<file path="config.mk">
export PLATFORM = asap7
export DESIGN_NAME = serial_sub
export DESIGN_NICKNAME = d
export VERILOG_FILES = /design/src/rtl/serial_sub.sv
export SDC_FILE = /design/constraint.sdc
export NUM_CORES = 1
export LEC_CHECK = 0
export BUFFER_PORTS_ARGS = -buffer_cell BUFx2_ASAP7_75t_R
export CAP_MARGIN = 20
export CORE_AREA = 1.2 1.2 9.6 9.8
export CORNER = BC
export CTS_CLUSTER_DIAMETER = 20
export DETAILED_ROUTE_END_ITERATION = 16
export DIE_AREA = 0 0 10.8 11
export SLEW_MARGIN = 20
export SYNTH_ARGS = -nofsm -noshare
export SYNTH_HDL_FRONTEND = slang
export SYNTH_SLANG_ARGS = --single-unit
</file>
<file path="constraint.sdc">
# times in ps, capacitances in fF
create_clock -name clk -period 360 [get_ports clk]
set_clock_uncertainty 5 [all_clocks]
set_input_delay 36 -clock clk [delete_from_list [all_inputs] [get_ports clk]]
set_output_delay 36 -clock clk [all_outputs]
set_load 5 [all_outputs]
</file>
<file path="src/rtl/serial_sub.sv">
// Bit-serial unsigned subtractor: one bit per cycle, LSB first, result after WIDTH cycles.
// Define SERIAL_SUB_SAT_EN to clamp a negative result (final borrow) to zero.
module serial_sub #(
    parameter int WIDTH = 8
) (
    input  logic             clk,
    input  logic             rst_n,
    input  logic             start,
    input  logic [WIDTH-1:0] a,
    input  logic [WIDTH-1:0] b,
    output logic             busy,
    output logic             done,
    output logic [WIDTH-1:0] diff,
    output logic             brr
);

    localparam int CW = (WIDTH > 2) ? $clog2(WIDTH) : 1;

    typedef enum logic [1:0] {
        IDLE,
        SHIFT,
        DONE
    } state_t;

    state_t           state_q, state_d;
    logic [WIDTH-1:0] aSh_q, aSh_d;
    logic [WIDTH-1:0] bSh_q, bSh_d;
    logic [WIDTH-1:0] res_q, res_d;
    logic [WIDTH-1:0] diff_q, diff_d;
    logic             br_q, br_d;
    logic             brr_q, brr_d;
    logic [CW-1:0]    cnt_q, cnt_d;
    logic             aBit, bBit, dBit, brNext;

    always_ff @(posedge clk or negedge rst_n) begin
        if (!rst_n) begin
            state_q <= IDLE;
            aSh_q   <= '0;
            bSh_q   <= '0;
            res_q   <= '0;
            diff_q  <= '0;
            br_q    <= 1'b0;
            brr_q   <= 1'b0;
            cnt_q   <= '0;
        end else begin
            state_q <= state_d;
            aSh_q   <= aSh_d;
            bSh_q   <= bSh_d;
            res_q   <= res_d;
            diff_q  <= diff_d;
            br_q    <= br_d;
            brr_q   <= brr_d;
            cnt_q   <= cnt_d;
        end
    end

    always_comb begin
        state_d = state_q;
        aSh_d   = aSh_q;
        bSh_d   = bSh_q;
        res_d   = res_q;
        diff_d  = diff_q;
        br_d    = br_q;
        brr_d   = brr_q;
        cnt_d   = cnt_q;

        aBit   = aSh_q[0];
        bBit   = bSh_q[0];
        dBit   = aBit ^ bBit ^ br_q;
        brNext = (~aBit & bBit) | (~(aBit ^ bBit) & br_q);

        case (state_q)
            IDLE: begin
                if (start) begin
                    aSh_d   = a;
                    bSh_d   = b;
                    br_d    = 1'b0;
                    cnt_d   = '0;
                    state_d = SHIFT;
                end
            end
            SHIFT: begin
                aSh_d = aSh_q >> 1;
                bSh_d = bSh_q >> 1;
                res_d = {dBit, res_q[WIDTH-1:1]};
                br_d  = brNext;
                cnt_d = cnt_q + CW'(1);
                // Visible outputs change only once the last bit has been folded in.
                if (cnt_q == CW'(WIDTH - 1)) begin
                    state_d = DONE;
                    diff_d  = {dBit, res_q[WIDTH-1:1]};
                    brr_d   = brNext;
`ifdef SERIAL_SUB_SAT_EN
                    if (brNext) begin
                        diff_d = '0;
                    end
`endif
                end
            end
            DONE: begin
                state_d = IDLE;
            end
            default: begin
                state_d = IDLE;
            end
        endcase
    end

    assign busy = (state_q == SHIFT);
    assign done = (state_q == DONE);
    assign diff = diff_q;
    assign brr  = brr_q;

endmodule
</file>
==> results.sh, run 1 <==
export IMPL_cts_tree="built"
export IMPL_cts_max_path_buffers=2
export IMPL_numClockSinks=38
export IMPL_port_buffers=29
export IMPL_setup_tns_ps=0
export IMPL_p_comb_share_pct=48.2
export IMPL_core_sq_um=69.6
export IMPL_synth_fa_ha_area_share_pct=0.751
export IMPL_grt_max_degree=39
export IMPL_fin_crit_ps=292
export IMPL_cp_required_ps=319
export IMPL_num_rows=31
export IMPL_hpwlAfterDp_um=322
export IMPL_setup_viol=0
export IMPL_clk_latency_ps=39
export IMPL_grt_pass1_vias=1720
export IMPL_synth_comb_area_leader="compound AO/OA/AOI/OAI gates"
export IMPL_tightest_slew_ps=127
export IMPL_floorplan_die_area_sq_um=119
export IMPL_fill_cells=374
export IMPL_gp_congestion=0.500
export IMPL_reg2reg_slack_ps=115
export IMPL_overflow=0
export IMPL_hold_class="primary input to async pin"
export IMPL_cts_max_level=2
export IMPL_critPathMaxFanout=19
export IMPL_end_kind="output port"
export IMPL_synth_compound_gate_area_share_pct=23.7
export IMPL_initial_core_util_pct=39.1
export IMPL_seqPwrFrac_pct=39.9
export IMPL_power_leakage_nw=14.0
export IMPL_reg2regPathDepth=5
export IMPL_finalPower_mw=0.894
export IMPL_worstPathArrival_ps=251
export IMPL_detail_route_antenna_nets=0
export IMPL_syn_area_sq_um=27.2
export IMPL_grt_usage_pct=5.23
export IMPL_vias_per_cell=5.86
export IMPL_p_int_mw=0.537
export IMPL_drt_wl_total_um=466
export IMPL_root_buffer="BUFx2"
export IMPL_ys_warn_count=1
export IMPL_drc=0
export IMPL_num_vias=1788
export IMPL_p_switching_mw=0.357
export IMPL_switching_share_pct=40.0
export IMPL_ir_worst_vdd_mv=4.71
export IMPL_fp_dieH_um=11
export IMPL_slowest_delay_ps=90
export IMPL_fp_dieW_um=10.8
export IMPL_cts_hold_buf=0
export IMPL_routedWlPerCell_um=1.53
export IMPL_cts_repair_resized=0
export IMPL_cap_violations=0
export IMPL_synthXorXnorAreaFrac_pct=0
export IMPL_cts_setup_buffers=0
export IMPL_nets=262
export IMPL_ys_ff_latch=38
export IMPL_postSynthAreaPerCell_sq_um=0.153
export IMPL_io_pins=30
export IMPL_num_antenna_cells=0
export IMPL_cp_slowest_cell="DFFASRHQNx1"
export IMPL_slew_headroom_pct=60.2
export IMPL_syn_to_final_growth_pct=19.8
export IMPL_path_class="register to output port"
export IMPL_p_per_area_mw_per_mm2=27400
export IMPL_synth_cell_types=26
export IMPL_final_period_utilization_pct=81.1
export IMPL_reg2reg_to="bSh_q[0]$_DFFE_PN0P_"
export IMPL_critical_path_buf_inv_count=3
export IMPL_cts_buffers=5
export IMPL_maxSlewViolCount=0
export IMPL_crit_reg2reg_launch="state_q[0]$_DFFE_PN0P_"
export IMPL_grt_pass1_wl_um=801
export IMPL_clockPowerShare_pct=11.9
export IMPL_first_iter_violations=31
export IMPL_synth_largest_area_cell="DFFASRHQNx1"
export IMPL_dr_pass1_iters=3
export IMPL_critPathTopFamily="flip-flops"
export IMPL_synth_cells=178
export IMPL_status="complete, no violations"
export IMPL_rsz0062_at_grt="false"
export IMPL_drive_above_1_share_pct=30.0
export IMPL_clock_fmax_ghz=3.42
export IMPL_yosys_area_share_simple_pct=13.7
export IMPL_hold_viol_final=0
export IMPL_ys_seq_area_share_pct=53.0
export IMPL_worstPathCellList="INVx4 > NAND2x2 > INVx2 > BUFx2"
export IMPL_yosys_area_top_type_share_pct=53.0
export IMPL_cts_clk_slew_worst_paths_ps=26
export IMPL_cp_start_kind="register"
export IMPL_ys_top_cells_by_area="DFFASRHQNx1 53%, AOI21x1 8.6%, OA211x2 6.0%"
## placed cells by master, fill, tap and decap left out
cell / n
NOR2x1: 3
FAx1: 1
INVx2: 2
INVx4: 1
INVx1: 27
NAND2x1: 10
OR2x2: 1
NAND2x2: 1
AO21x1: 5
AND3x1: 8
OAI21x1: 4
AND2x2: 2
AOI21x1: 20
OA21x2: 14
BUFx2: 35
OAI22x1: 1
DFFASRHQNx1: 38
OA211x2: 14
OR4x1: 1
NOR2x2: 1
OR3x1: 14
BUFx8: 1
BUFx12: 1
TIEHIx1: 38
## flip-flops by register name, summed over array words and instances (netlist names)
name,flops
cnt_q,3
bSh_q,8
state_q,2
diff,8
res_q,7
brr,1
aSh_q,8
br_q,1
## Yosys cell counts
library cell  instances
NOR2x1                3
INVx4                 1
INVx1                27
NAND2x2               1
BUFx6f                1
OR3x1                14
FAx1                  1
NAND2x1              10
OR2x2                 1
AOI21x1              20
BUFx4f                1
BUFx2                 4
DFFASRHQNx1          38
OR4x1                 1
BUFx3                 2
OA21x2               14
TIEHIx1               1
OAI22x1               1
AND2x2                2
INVx2                 2
AND3x1                8
BUFx12f               1
AO21x1                5
OA211x2              14
NOR2x2                1
OAI21x1               4
## power groups by stage
stage / sequential [mW] / clock, mW / combinational (mW)
after floorplan: 0.341 / 0 / 0.412
after global placement: 0.362 / 0 / 0.430
after detailed placement: 0.363 / 0 / 0.433
after CTS: 0.357 / 0.108 / 0.434
after global routing: 0.363 / 0.112 / 0.455
final: 0.357 / 0.107 / 0.430
## area by class of cell
cell class	instances	area, sq um	share of cell area (%)
flip-flops and latches	38	14.4	44.2
well taps	62	1.81	5.55
inverters	30	1.39	4.25
clock buffers	8	0.846	2.60
multi-input cells	100	10.4	31.8
tie cells	38	1.66	5.10
repair buffers	29	2.11	6.49
## worst max-delay path by stage
stage | startpoint | endpoint | slack (ps) | cells past startpoint
4_1_cts | state_q[0]$_DFFE_PN0P_ | busy | 65 | 4
3_5_place_dp | state_q[0]$_DFFE_PN0P_ | busy | 112 | 4
2_1_floorplan | state_q[1]$_DFFE_PN0P_ | aSh_q[0]$_DFFE_PN0P_ | 187 | 5
5_1_grt | state_q[0]$_DFFE_PN0P_ | busy | 54 | 4
6_report | state_q[0]$_DFFE_PN0P_ | busy | 68 | 4
3_3_place_gp | state_q[0]$_DFFE_PN0P_ | busy | 114 | 4
## routing by layer
layer	track usage, %	vias to the layer above	routed length (um)
M1	-	678	-
M2	11.6	1008	182
M3	10.0	86	221
M4	2.54	16	48
M5	1.53	0	14
M6	0	0	0
M7	0	-	0
## kinds of logic after synthesis
kind of cell             after synthesis
AO/OA/AOI/OAI                         58
AND/OR/NAND/NOR                       41
buffers and inverters                 39
flip-flops                            38
adder cells (fa/ha/maj)                1
other                                  1
## per-stage QoR
stage | hold WS [ps] | setup slack, ps | instances | util (%) | cell area [sq um]
2_1_floorplan | 14.1 | 187 | 215 | - | 28.8
3_3_place_gp | 33.0 | 114 | 297 | 45.6 | 31.7
3_5_place_dp | 33.4 | 112 | 297 | 45.6 | 31.7
4_1_cts | 12.9 | 64.7 | 305 | 46.8 | 32.6
5_1_grt | 11.9 | 54.0 | 305 | 46.8 | 32.6
6_report | 9.66 | 67.9 | 305 | 46.8 | 32.6
Note: power is estimated with default switching activity, not from simulation.
==> run 2, diff against run 1 <==
==> constraint.sdc (replaced) <==
# times in ps, capacitances in fF
create_clock -name clk -period 300 [get_ports clk]
set_clock_uncertainty 5 [all_clocks]
set_input_delay 30 -clock clk [delete_from_list [all_inputs] [get_ports clk]]
set_output_delay 30 -clock clk [all_outputs]
set_load 5 [all_outputs]
==> run 2 against run 1 <==
Final cell count up 0.33%. Power increased by 21%. Routed wire length grew 0.86%. Die area unchanged. Largest power group unchanged. Highest routed layer unchanged.
==> results.sh, run 2 (same netlist as run 1, synthesis figures left out) <==
export IMPL_num_antenna_cells=0
export IMPL_setup_viol=0
export IMPL_setup_worst_path_start="state_q[1]$_DFFE_PN0P_"
export IMPL_final_period_utilization_pct=87.8
export IMPL_numClockSinks=38
export IMPL_cts_buffers=5
export IMPL_ff_latch_area_sq_um=14.4
export IMPL_hpwlAfterDp_um=327
export IMPL_fill_cells=408
export IMPL_grt_busiest_layer="M2"
export IMPL_routedWlPerCell_um=1.54
export IMPL_cap_violations=0
export IMPL_clock_fmax_ghz=3.80
export IMPL_ir_worst_vdd_mv=5.99
export IMPL_first_iter_violations=50
export IMPL_cts_max_path_buffers=2
export IMPL_path_class="register to output port"
export IMPL_clk_latency_ps=39
export IMPL_grt_usage_pct=5.13
export IMPL_cts_repair_resized=0
export IMPL_critPathMaxFanout=19
export IMPL_root_buffer="BUFx2"
export IMPL_drive_above_1_share_pct=30.3
export IMPL_nets=263
export IMPL_grt_pass1_vias=1726
export IMPL_fin_ws_ps=36.7
export IMPL_initial_core_util_pct=39.1
export IMPL_crit_reg2reg_launch="state_q[1]$_DFFE_PN0P_"
export IMPL_multi_input_area_sq_um=10.4
export IMPL_status="complete, no violations"
export IMPL_cts_clk_slew_worst_paths_ps=27
export IMPL_vias_per_cell=5.82
export IMPL_cts_max_level=2
export IMPL_reg2reg_slack_ps=79
export IMPL_gp_congestion=0.500
export IMPL_power_leakage_nw=14.2
export IMPL_layout_cells_non_filler=306
export IMPL_grtUsagem3_pct=10.1
export IMPL_maxSlewViolCount=0
export IMPL_overflow=0
export IMPL_hold_class="primary input to async pin"
export IMPL_hold_viol_final=0
export IMPL_drc=0
export IMPL_layout_common_cells="38 x DFFASRHQNx1, 38 x TIEHIx1, 34 x BUFx2, 27 x INVx1, 20 x AOI21x1"
export IMPL_grt_max_degree=39
export IMPL_setup_tns_ps=0
export IMPL_cp_start_kind="register"
export IMPL_fin_crit_ps=263
export IMPL_dp_cells=298
export IMPL_worstPathArrival_ps=228
export IMPL_detail_route_antenna_nets=0
export IMPL_drt_wl_total_um=470
export IMPL_slew_headroom_pct=59.4
export IMPL_io_pins=30
export IMPL_m2_usage_pct=10.8
export IMPL_grt_use_m4_pct=2.65
export IMPL_num_rows=31
export IMPL_grt_pass1_wl_um=785
export IMPL_fp_dieH_um=11
export IMPL_fp_dieW_um=10.8
export IMPL_cts_tree="built"
export IMPL_core_sq_um=69.6
export IMPL_cts_hold_buf=0
export IMPL_port_buffers=29
export IMPL_rsz0062_at_grt="false"
export IMPL_tightest_slew_ps=130
export IMPL_p_per_area_mw_per_mm2=33100
export IMPL_end_kind="output port"
export IMPL_num_vias=1782
export IMPL_cts_setup_buffers=0
export IMPL_floorplan_die_area_sq_um=119
export IMPL_post_place_ws_ps=83.6
export IMPL_dr_pass1_iters=3
export IMPL_cp_required_ps=265
export IMPL_syn_to_final_growth_pct=20.4
==> run 2: cell count changes in the layout (fill, tap and decap cells not counted), sizes merged <==
cell / delta
INV: +1
==> run 2: worst paths after layout <==
check,depth (start not counted),end
hold reg to reg,1,diff[7]$_DFFE_PN0P_
min in group clk,4,bSh_q[4]$_DFFE_PN0P_
setup / recovery,3,busy
hold / removal,1,diff[5]$_DFFE_PN0P_
setup reg to reg,4,diff[0]$_DFFE_PN0P_
max in group asynchronous,1,state_q[0]$_DFFE_PN0P_
==> run 2: power by group <==
| part | internal (mW) | switching (mW) |
|---|---|---|
| clock | 0.0694 | 0.0665 |
| combinational | 0.247 | 0.280 |
| sequential | 0.333 | 0.0854 |
| total | 0.650 | 0.432 |
==> run 2: critical path, cell delays in order, from the launching register on <==
cell and delay, ps:
DFFASRHQNx1 78, NAND2x2 43, INVx2 34, BUFx2 30
==> run 2: per-stage QoR <==
step           total power [mW]  util [%]  hold slack, ps  area (sq um)
2_1_floorplan             0.903         -            8.10          28.8
3_3_place_gp              0.952      45.7            33.2          31.8
3_5_place_dp              0.956      45.7            33.7          31.8
4_1_cts                    1.09      47.0            4.29          32.7
5_1_grt                    1.12      47.0            2.69          32.7
6_report                   1.08      47.0            3.07          32.7
==> run 2: area by class of cell <==
class	count	share of cell area (%)
Clock buffer	7	2.54
Clock inverter	1	0.223
Inverter	30	4.23
Multi-Input combinational cell	100	31.7
Sequential cell	38	44.0
Tap cell	62	5.52
Tie cell	38	5.08
Timing Repair Buffer	30	6.73
==> run 2: metal layers <==
metal | routed length (um) | part of all wire (%)
M3 | 229 | 49
M6 | 0 | 0
M5 | 15 | 3.2
M2 | 180 | 38
M4 | 45 | 9.6
M7 | 0 | 0
==> run 3, diff against run 2 <==
--- a/config.mk
+++ b/config.mk
@@ -9,6 +9,7 @@
 export CAP_MARGIN = 20
 export CORE_AREA = 1.2 1.2 9.6 9.8
 export CORNER = BC
+export CTS_BUF_LIST = BUFx16f_ASAP7_75t_R
 export CTS_CLUSTER_DIAMETER = 20
 export DETAILED_ROUTE_END_ITERATION = 16
 export DIE_AREA = 0 0 10.8 11
==> run 3 against run 2 <==
Via count is 0.73% lower. Worst setup slack better by 12 ps. Sequential share of layout area shrank 1.2 points. Critical path type unchanged. Largest cell class unchanged. Largest power group unchanged. Highest routed layer unchanged.
==> results.sh, run 3 (same netlist as run 1, synthesis figures left out) <==
export IMPL_status="complete, no violations"
export IMPL_nets=263
export IMPL_cp_start_kind="register"
export IMPL_cts_clk_slew_worst_paths_ps=8
export IMPL_fp_dieW_um=10.8
export IMPL_vias_per_cell=5.78
export IMPL_hold_viol_final=0
export IMPL_setup_viol=0
export IMPL_cts_tree="built"
export IMPL_grt_pass1_vias=1746
export IMPL_clk_latency_ps=31
export IMPL_grt_pass1_wl_um=791
export IMPL_io_pins=30
export IMPL_dr_wl_m4_um=45
export IMPL_cts_max_path_buffers=2
export IMPL_ir_worst_vdd_mv=7.89
export IMPL_num_antenna_cells=0
export IMPL_route_m3_wl_um=228
export IMPL_num_vias=1769
export IMPL_dp_cells=298
export IMPL_port_buffers=29
export IMPL_grt_usage_pct=5.22
export IMPL_num_rows=31
export IMPL_drt_wl_total_um=471
export IMPL_fill_cells=407
export IMPL_routedWlPerCell_um=1.54
export IMPL_slew_headroom_pct=59.0
export IMPL_cap_violations=0
export IMPL_dr_pass1_iters=2
export IMPL_drt_m2_wl_um=182
export IMPL_gp_congestion=0.500
export IMPL_clock_fmax_ghz=3.98
export IMPL_rsz0062_at_grt="false"
export IMPL_floorplan_die_area_sq_um=119
export IMPL_cts_buffers=5
export IMPL_critPathMaxFanout=19
export IMPL_drc=0
export IMPL_path_class="register to output port"
export IMPL_cts_repair_resized=0
export IMPL_fp_dieH_um=11
export IMPL_final_period_utilization_pct=83.7
export IMPL_first_iter_violations=71
export IMPL_core_sq_um=69.6
export IMPL_drive_above_1_share_pct=30.3
export IMPL_cts_max_level=2
export IMPL_initial_core_util_pct=39.1
export IMPL_grt_max_degree=39
export IMPL_root_buffer="BUFx16f"
export IMPL_numClockSinks=38
export IMPL_maxSlewViolCount=0
export IMPL_hold_class="primary input to async pin"
export IMPL_power_leakage_nw=15.2
export IMPL_finalPower_mw=1.19
export IMPL_worstPathArrival_ps=216
export IMPL_end_kind="output port"
export IMPL_setup_tns_ps=0
export IMPL_tightest_slew_ps=131
export IMPL_cts_hold_buf=0
export IMPL_fin_crit_ps=251
export IMPL_p_per_area_mw_per_mm2=35300
export IMPL_cp_required_ps=265
export IMPL_layout_common_cells="38 x DFFASRHQNx1, 38 x TIEHIx1, 29 x BUFx2, 27 x INVx1, 20 x AOI21x1"
export IMPL_cts_setup_buffers=0
export IMPL_syn_to_final_growth_pct=23.6
export IMPL_hpwlAfterDp_um=327
export IMPL_overflow=0
export IMPL_detail_route_antenna_nets=0
export IMPL_layout_cells_non_filler=306
-- run 3: changes by cell type in the layout (fill, tap and decap cells not counted) --
cell,delta
BUFx12,-2
BUFx2,-5
BUFx16f,+5
INVx2,+2
-- run 3: layout make-up --
cell class	count	area, sq um	share of cell area (%)
Timing Repair Buffer	30	2.20	6.55
Tap cell	62	1.81	5.38
Sequential cell	38	14.4	42.8
Inverter	30	1.39	4.12
Clock inverter	3	0.190	0.564
Tie cell	38	1.66	4.94
Clock buffer	5	1.60	4.77
Multi-Input combinational cell	100	10.4	30.8
-- run 3: path summary, 6_finish.rpt --
check | startpoint | to | slack [ps] | depth (start not counted)
max in group asynchronous | rst_n | bSh_q[0]$_DFFE_PN0P_ | 247 | 1
worst max-delay path | state_q[1]$_DFFE_PN0P_ | busy | 49 | 3
min in group clk | b[4] | bSh_q[4]$_DFFE_PN0P_ | 20 | 4
worst max register to register | state_q[1]$_DFFE_PN0P_ | diff[6]$_DFFE_PN0P_ | 82 | 4
worst min-delay path | rst_n | diff[5]$_DFFE_PN0P_ | 14 | 1
worst min register to register | diff[7]$_DFFE_PN0P_ | diff[7]$_DFFE_PN0P_ | 34 | 1
-- run 3: metrics by stage --
stage	setup WS [ps]	cell area (sq um)	util [%]	hold slack, ps
6_report	48.9	33.6	48.3	13.8
5_1_grt	40.1	33.6	48.3	17.7
4_1_cts	49.5	33.6	48.3	17.9
3_5_place_dp	83.6	31.8	45.7	33.7
3_3_place_gp	84.4	31.8	45.7	33.2
2_1_floorplan	127	28.8	-	8.10
-- run 3: critical path: stages (launching register included) --
cell and delay, ps:
DFFASRHQNx1 73, NAND2x2 43, INVx2 34, BUFx2 30
-- run 3: power by group --
part / internal, mW / switching (mW)
Combinational: 0.247 / 0.281
Sequential: 0.337 / 0.0854
Clock: 0.155 / 0.0813
Total: 0.739 / 0.447
-- run 3: metal layers --
metal / up-vias / track usage [%] / share of wire, %
M7: - / 0 / 0
M6: 0 / 0 / 0
M5: 0 / 1.70 / 3.2
M4: 14 / 2.82 / 9.6
M3: 71 / 10.3 / 48
M2: 1004 / 10.9 / 39
M1: 680 / - / -
